[src/rtl/seg_display_scanner.sv]
// Time-multiplexed N-digit common-anode seven-segment driver with PWM brightness and tear-free frame updates.
// Optional leading-zero suppression is enabled by defining SEG_DISPLAY_ZERO_BLANK_EN.
module seg_display_scanner #(
    parameter int DIGITS      = 4,
    parameter int REFRESH_DIV = 10000,
    parameter int DUTY_BITS   = 4
) (
    input  logic                  clk,
    input  logic                  reset,
    input  logic [4*DIGITS-1:0]   data,
    input  logic [DIGITS-1:0]     dp,
    input  logic [DIGITS-1:0]     digit_en,
    input  logic                  load,
    input  logic [DUTY_BITS-1:0]  brightness,
    output logic [6:0]            seg_n,
    output logic                  dp_n,
    output logic [DIGITS-1:0]     an_n,
    output logic                  frame_done
);

    localparam int PRE_W = (REFRESH_DIV > 1) ? $clog2(REFRESH_DIV) : 1;
    localparam int IDX_W = (DIGITS > 1) ? $clog2(DIGITS) : 1;

    logic [PRE_W-1:0]          pre;
    logic [IDX_W-1:0]          idx;
    logic [DUTY_BITS-1:0]      pwm;
    logic                      pre_tc;
    logic                      idx_last;
    logic                      frame_edge;

    logic [DIGITS-1:0][3:0]    stg_data;
    logic [DIGITS-1:0]         stg_dp;
    logic [DIGITS-1:0]         stg_en;
    logic                      pending;
    logic [DIGITS-1:0][3:0]    disp_data;
    logic [DIGITS-1:0]         disp_dp;
    logic [DIGITS-1:0]         disp_en;

    logic [DIGITS-1:0]         supp;
    logic [3:0]                cur_nib;
    logic                      pwm_on;
    logic                      shown;
    logic [6:0]                seg_next;
    logic                      dp_next;
    logic [DIGITS-1:0]         an_next;

    function automatic logic [6:0] hex_to_seg(input logic [3:0] nib);
        case (nib)
            4'h0: return 7'b1000000;
            4'h1: return 7'b1111001;
            4'h2: return 7'b0100100;
            4'h3: return 7'b0110000;
            4'h4: return 7'b0011001;
            4'h5: return 7'b0010010;
            4'h6: return 7'b0000010;
            4'h7: return 7'b1111000;
            4'h8: return 7'b0000000;
            4'h9: return 7'b0010000;
            4'hA: return 7'b0001000;
            4'hB: return 7'b0000011;
            4'hC: return 7'b1000110;
            4'hD: return 7'b0100001;
            4'hE: return 7'b0000110;
            default: return 7'b0001110;
        endcase
    endfunction

    assign pre_tc     = (pre == PRE_W'(REFRESH_DIV - 1));
    assign idx_last   = (idx == IDX_W'(DIGITS - 1));
    assign frame_edge = pre_tc & idx_last;

    always_ff @(posedge clk) begin
        if (reset) begin
            pre        <= '0;
            idx        <= '0;
            pwm        <= '0;
            pending    <= 1'b0;
            frame_done <= 1'b0;
        end else begin
            pre        <= pre_tc ? '0 : pre + PRE_W'(1);
            pwm        <= pwm + DUTY_BITS'(1);
            frame_done <= frame_edge;
            if (pre_tc)
                idx <= idx_last ? '0 : idx + IDX_W'(1);
            if (frame_edge)
                pending <= 1'b0;
            else if (load)
                pending <= 1'b1;
        end
    end

    // Staging absorbs loads at any time; the display copy only moves at the frame edge.
    always_ff @(posedge clk) begin
        if (reset) begin
            stg_data  <= '0;
            stg_dp    <= '0;
            stg_en    <= '1;
            disp_data <= '0;
            disp_dp   <= '0;
            disp_en   <= '1;
        end else begin
            if (load) begin
                stg_data <= data;
                stg_dp   <= dp;
                stg_en   <= digit_en;
            end
            if (frame_edge) begin
                if (load) begin
                    disp_data <= data;
                    disp_dp   <= dp;
                    disp_en   <= digit_en;
                end else if (pending) begin
                    disp_data <= stg_data;
                    disp_dp   <= stg_dp;
                    disp_en   <= stg_en;
                end
            end
        end
    end

`ifdef SEG_DISPLAY_ZERO_BLANK_EN
    // Walk down from the most significant digit; disabled digits are transparent to the walk.
    always_comb begin
        logic leading;
        leading = 1'b1;
        supp    = '0;
        for (int i = DIGITS - 1; i >= 1; i--) begin
            if (disp_en[i]) begin
                if (leading && (disp_data[i] == 4'h0) && !disp_dp[i])
                    supp[i] = 1'b1;
                else
                    leading = 1'b0;
            end
        end
    end
`else
    assign supp = '0;
`endif

    always_comb begin
        cur_nib      = disp_data[idx];
        pwm_on       = (pwm < brightness);
        shown        = disp_en[idx] & pwm_on & ~supp[idx];
        an_next      = '1;
        an_next[idx] = ~shown;
        seg_next     = shown ? hex_to_seg(cur_nib) : 7'h7F;
        dp_next      = shown ? ~disp_dp[idx] : 1'b1;
    end

    always_ff @(posedge clk) begin
        if (reset) begin
            seg_n <= 7'h7F;
            dp_n  <= 1'b1;
            an_n  <= '1;
        end else begin
            seg_n <= seg_next;
            dp_n  <= dp_next;
            an_n  <= an_next;
        end
    end

endmodule

[config.mk]
export PLATFORM = asap7
export DESIGN_NAME = seg_display_scanner
export DESIGN_NICKNAME = d
export VERILOG_FILES = /design/src/rtl/seg_display_scanner.sv
export SDC_FILE = /design/constraint.sdc
export NUM_CORES = 1
export LEC_CHECK = 0
export ABC_AREA = 1
export BUFFER_PORTS_ARGS = -buffer_cell BUFx2_ASAP7_75t_R
export CORE_AREA = 3 3 15 15.2
export CORNER = BC
export DETAILED_ROUTE_END_ITERATION = 6
export DIE_AREA = 0 0 18 18.2
export MAX_ROUTING_LAYER = M5
export PLACE_DENSITY = 0.69
export REMOVE_ABC_BUFFERS = 1
export SLEW_MARGIN = 25
export SYNTH_ARGS = -nofsm -noshare
export SYNTH_HDL_FRONTEND = slang
export SYNTH_SLANG_ARGS = --single-unit
[constraint.sdc]
# times in ps, capacitances in fF
create_clock -name clk -period 240 [get_ports clk]
set_input_delay 12 -clock clk [delete_from_list [all_inputs] [get_ports clk]]
set_output_delay 12 -clock clk [all_outputs]
set_load 2 [all_outputs]
# == Word-level counts from Yosys, hierarchy flattened ==
# Memories as Yosys holds them, arrays and structs flattened. A register that Yosys moved wholly into a read port is not among the register bits.
# Cells that the tools add are included.
# totals
in_bits,31
wordCells,59
regBits,75
romBits,112
out_inout_bits,13
n_memories,1
# classes
mux,17
n_addsub,3
n_bitwise,8
reduce_logical,6
n_eq_ne,2
magnitude_cmp,3
# mem_list
name,words,word_bits,rd,rd_ports_with_merged_regs,write_ports,line,text
(no name shown),16,7,1,1,0,48,case (nib)
# op_table
op,count
two-way mux 16 bit,2
two-way mux 4 bit,5
"adder 14 x 1 -> 14 bit, second input constant",1
"equality test 14 bit, second input constant",1
binary-select mux 4 bit (select 2 bit),1
binary-select mux 1 bit (select 2 bit),3
OR reduction 2 bit,3
"adder 4 x 1 -> 4 bit, second input constant",1
< comparator 4 bit,1
two-way mux 1 bit,4
NOT 4 bit,1
OR 4 bit,1
AND 1 bit,3
"< comparator 2 x 3 -> 1 bit, second input constant",1
NOT 1 bit,3
"adder 2 x 1 -> 2 bit, second input constant",1
demux 1 bit (select 2 bit),1
"equality test 2 bit, second input constant",1
"greater-or-equal comparator 2 x 1 -> 1 bit, second input constant",1
two-way mux 2 bit,1
AND reduction 2 bit,1
nonzero test 2 bit,1
logical AND 1 bit,1

# == Logic depth before layout (Yosys ltp) ==
# depth
ltp_word,6
mapped_depth,11

# == Worst setup path before layout ==
# Ideal clock, no wire load.
# synth_path
path_type,flip-flop to flip-flop
start,register pre[0]
end,register pre[12]
t_arrival_ps,175.7
t_required_ps,224.8
slack_ps,49.1
setup_time_ps,15.2
stages_incl_launch_ff,9
path_cell_list,DFFHQNx1 > NOR3x2 > NAND2x2 > NOR2x2 > NAND2x2 > NAND2x1 > BUFx6f > AO21x1 > NOR2x1
# synth_between
elab_chain_len,2
elab_cells_between_ends,3
# synth_rtl
element,line,text
from (decl),24,logic [PRE_W-1:0] pre;
from (signal assigned),80,pre <= pre_tc ? '0 : pre + PRE_W'(1);
branches (longest 2 deep; another with adder 14 x 1 -> 14 bit),-,
# Several ways; the timed one is not identified.
# A chain may end at the register's enable or synchronous reset.

# == Worst setup path after layout ==
# layout_path
start,register pre[0]
end,register disp_en[0]
# layout_between
elab_chain_len,3
# layout_rtl
element,line,text
equality test 14 bit,68,assign pre_tc = (pre == PRE_W'(REFRESH_DIV - 1));
AND 1 bit,70,assign frame_edge = pre_tc & idx_last;
AND reduction 2 bit (no line),-,
to (signal assigned),111,disp_en <= digit_en;
to (signal assigned),115,disp_en <= stg_en;
to (decl),37,logic [DIGITS-1:0] disp_en;
# No other way between the ends.

==> impl_metrics.json <==
{
  "n_fill_cell": 712,
  "worst_slack_ps": 16.7,
  "post-place-ws_ps": 25.4,
  "crit_arrival_ps": 259,
  "grt_max_degree": 45,
  "critPathMaxFanout": 25,
  "cts_max_level": 3,
  "io_pins": 44,
  "clock_skew_ps": 3.00,
  "yosysWarnings": 1,
  "cp-end-kind": "flip-flop",
  "p_leak_nw": 43.2,
  "n_antenna_cell": 0,
  "route.m4.wl_um": 85,
  "dieArea_um2": 328,
  "grt_pass1_wl_um": 1710,
  "clock_latency_ps": 48,
  "syn_area_per_cell_um2": 0.128,
  "fin_crit_ps": 223,
  "ys_seq_area_share_pct": 38.2,
  "path_class": "reg -> reg",
  "nets": 590,
  "cp.required_ps": 275,
  "regArea_um2": 23.9,
  "routed-wl-m3_um": 469,
  "p_per_area_mw_per_mm2": 13900,
  "setup.worst_path.start_class": "flip-flop",
  "drt-pass1-iter-count": 2,
  "status": "complete, no violations",
  "m2_length_um": 408,
  "fp.dieW_um": 18,
  "ys_ff_latch": 82,
  "wl_um": 1020,
  "ys_types": 32,
  "cts_setup_buffers": 0,
  "async_reset_ff_share_pct": 0,
  "worst_pin_slew_ps": 109,
  "overflow": 0,
  "cts_sinks": 82,
  "min-delay-path-class": "in -> reg",
  "multi_input_area_um2": 33.2,
  "fin_util_pct": 50.0,
  "highest_layer": "M5",
  "place.port_buffers": 43,
  "drive_above_1_share_pct": 28.2,
  "hold_viol": 0,
  "rsz0062_at_grt": "false",
  "drt_iter0_markers": 73,
  "fp.dieH_um": 18.2,
  "vias": 3763,
  "clock.fmax_mhz": 4480,
  "drv_slew": 0,
  "routedWlPerCell_um": 1.57,
  "rows": 44,
  "synthCells": 491,
  "cts-root-buf": "BUFx4",
  "area_growth_pct": 13.0,
  "setup_violations": 0,
  "maxSlewHeadroom_pct": 66.0,
  "viasPerCell": 5.77,
  "post-route-period-util_pct": 93.0,
  "ant_nets": 0,
  "cts.clk_slew.worst_paths_ps": 18,
  "initial_core_util_pct": 44.2,
  "cts_tree": "built",
  "max_cap_viol_count": 0,
  "p_total_mw": 0.987,
  "ir_drop_v": 0.00381,
  "yosys_most_used_dff": "DFFHQNx1",
  "gp_congestion": 0.555,
  "cts.path.max_buffers": 2,
  "netlist_area_um2": 62.7,
  "grt_usage_pct": 5.23,
  "drc": 0,
  "grt_pass1_vias": 3747,
  "core_um2": 142,
  "cts_buffers": 9,
  "dp_hpwl_um": 793
}
[sequential cells by signal (all words and copies together), names as in the netlist]
signal      count
disp_data      16
stg_data       16
pre            14
seg_n           7
an_n            4
disp_dp         4
disp_en         4
pwm             4
stg_dp          4
stg_en          4
idx             2
dp_n            1
frame_done      1
pending         1
[cell type report]
cell class | count | area share (%)
inverters | 73 | 4.69
multi-input cells | 313 | 46.9
flip-flops and latches | 82 | 33.8
repair buffers | 80 | 8.48
well taps | 88 | 3.62
clock buffers | 16 | 2.55
[worst paths after layout]
| path | slack [ps] | start | depth (start not counted) | end |
|---|---|---|---|---|
| min | 1 | reset | 3 | disp_data[12]$_SDFFE_PP0P_ |
| min reg2reg | 44 | disp_dp[1]$_SDFFE_PP0P_ | 3 | disp_dp[1]$_SDFFE_PP0P_ |
| max reg2reg | 17 | pre[0]$_SDFF_PP0_ | 7 | disp_en[0]$_SDFFE_PP1P_ |
| max | 17 | pre[0]$_SDFF_PP0_ | 7 | disp_en[0]$_SDFFE_PP1P_ |
[synth_stat cells, drive strengths merged, types with 2 or more instances]
library cell / instances / area [um^2]
DFFHQN: 82 / 23.9
OR3: 2 / 0.175
BUF: 23 / 2.22
NOR2: 59 / 5.63
AOI21: 37 / 4.32
XOR2: 3 / 0.481
OA21: 4 / 0.408
INV: 73 / 3.32
OAI21: 32 / 3.73
AO22: 4 / 0.525
AO21: 35 / 3.06
NOR3: 6 / 1.22
AND4: 2 / 0.204
NAND2: 68 / 6.30
NAND3: 17 / 2.86
AND2: 32 / 2.86
OR4: 2 / 0.204
AOI22: 4 / 0.583
AND3: 4 / 0.350
[power by group]
part           internal, mW  switching, mW  total (mW)
clock                 0.172          0.173       0.346
sequential            0.528        0.00924       0.538
combinational        0.0486         0.0553       0.104
[layer usage]
| layer | vias up | GRT usage [%] |
|---|---|---|
| M1 | 1676 | - |
| M2 | 1960 | 8.09 |
| M3 | 91 | 7.51 |
| M4 | 36 | 2.16 |
| M5 | 0 | 1.94 |
| M6 | 0 | - |
| M7 | - | - |
[cell families (layout without fill, tap and decap cells)]
kind of cell	count (synthesis)	in the layout	synth area share, %
AOI/OAI and AO/OA	117	117	20.4
xor gates and xnor gates	4	4	1.02
buffers and inverters	96	169	8.84
DFF	82	82	38.2
and+or+nand+nor	192	192	31.6
[worst max-delay path: stages, from the launching register on]
cell and delay [ps]:
DFFHQNx1 57, NOR3x2 20, NAND2x2 20, NOR2x2 16
NAND3x2 17, BUFx3 37, OAI21x1 15, NAND3x1 14
[layout by cell type (no fill, tap or decap), types with 3 or more instances in the layout]
cell      instances
NOR3x1            4
INVx1            68
AND2x2           31
BUFx4             9
XOR2x2            3
AOI21x1          37
INVx2             3
OA21x2            4
NAND2x1          62
AO22x1            4
DFFHQNx1         82
AND3x1            4
NAND3x1          16
AOI22x1           4
BUFx3             7
OAI21x1          32
NOR2x1           51
NOR2x2            8
AO21x1           35
NAND2x2           6
BUFx4f            5
BUFx2            73
[per-stage QoR]
step           instance area [um^2]  TNS [ps]  hold WS, ps  cells
4_1_cts                        70.8         0        0.548    652
5_1_grt                        70.8         0        0.965    652
3_5_place_dp                   66.9         0         38.9    607
3_3_place_gp                   66.9         0         39.1    607
2_1_floorplan                  60.4      -864         6.73    468
6_report                       70.8         0         1.40    652
[timing repair]
item	4_1_cts	5_1_grt
endpoints found under the hold margin	45	0
gates resized for setup	0	0
hold buffers	29	0
endpoints found under the setup margin	0	0
(Power assumes the default switching activity.)
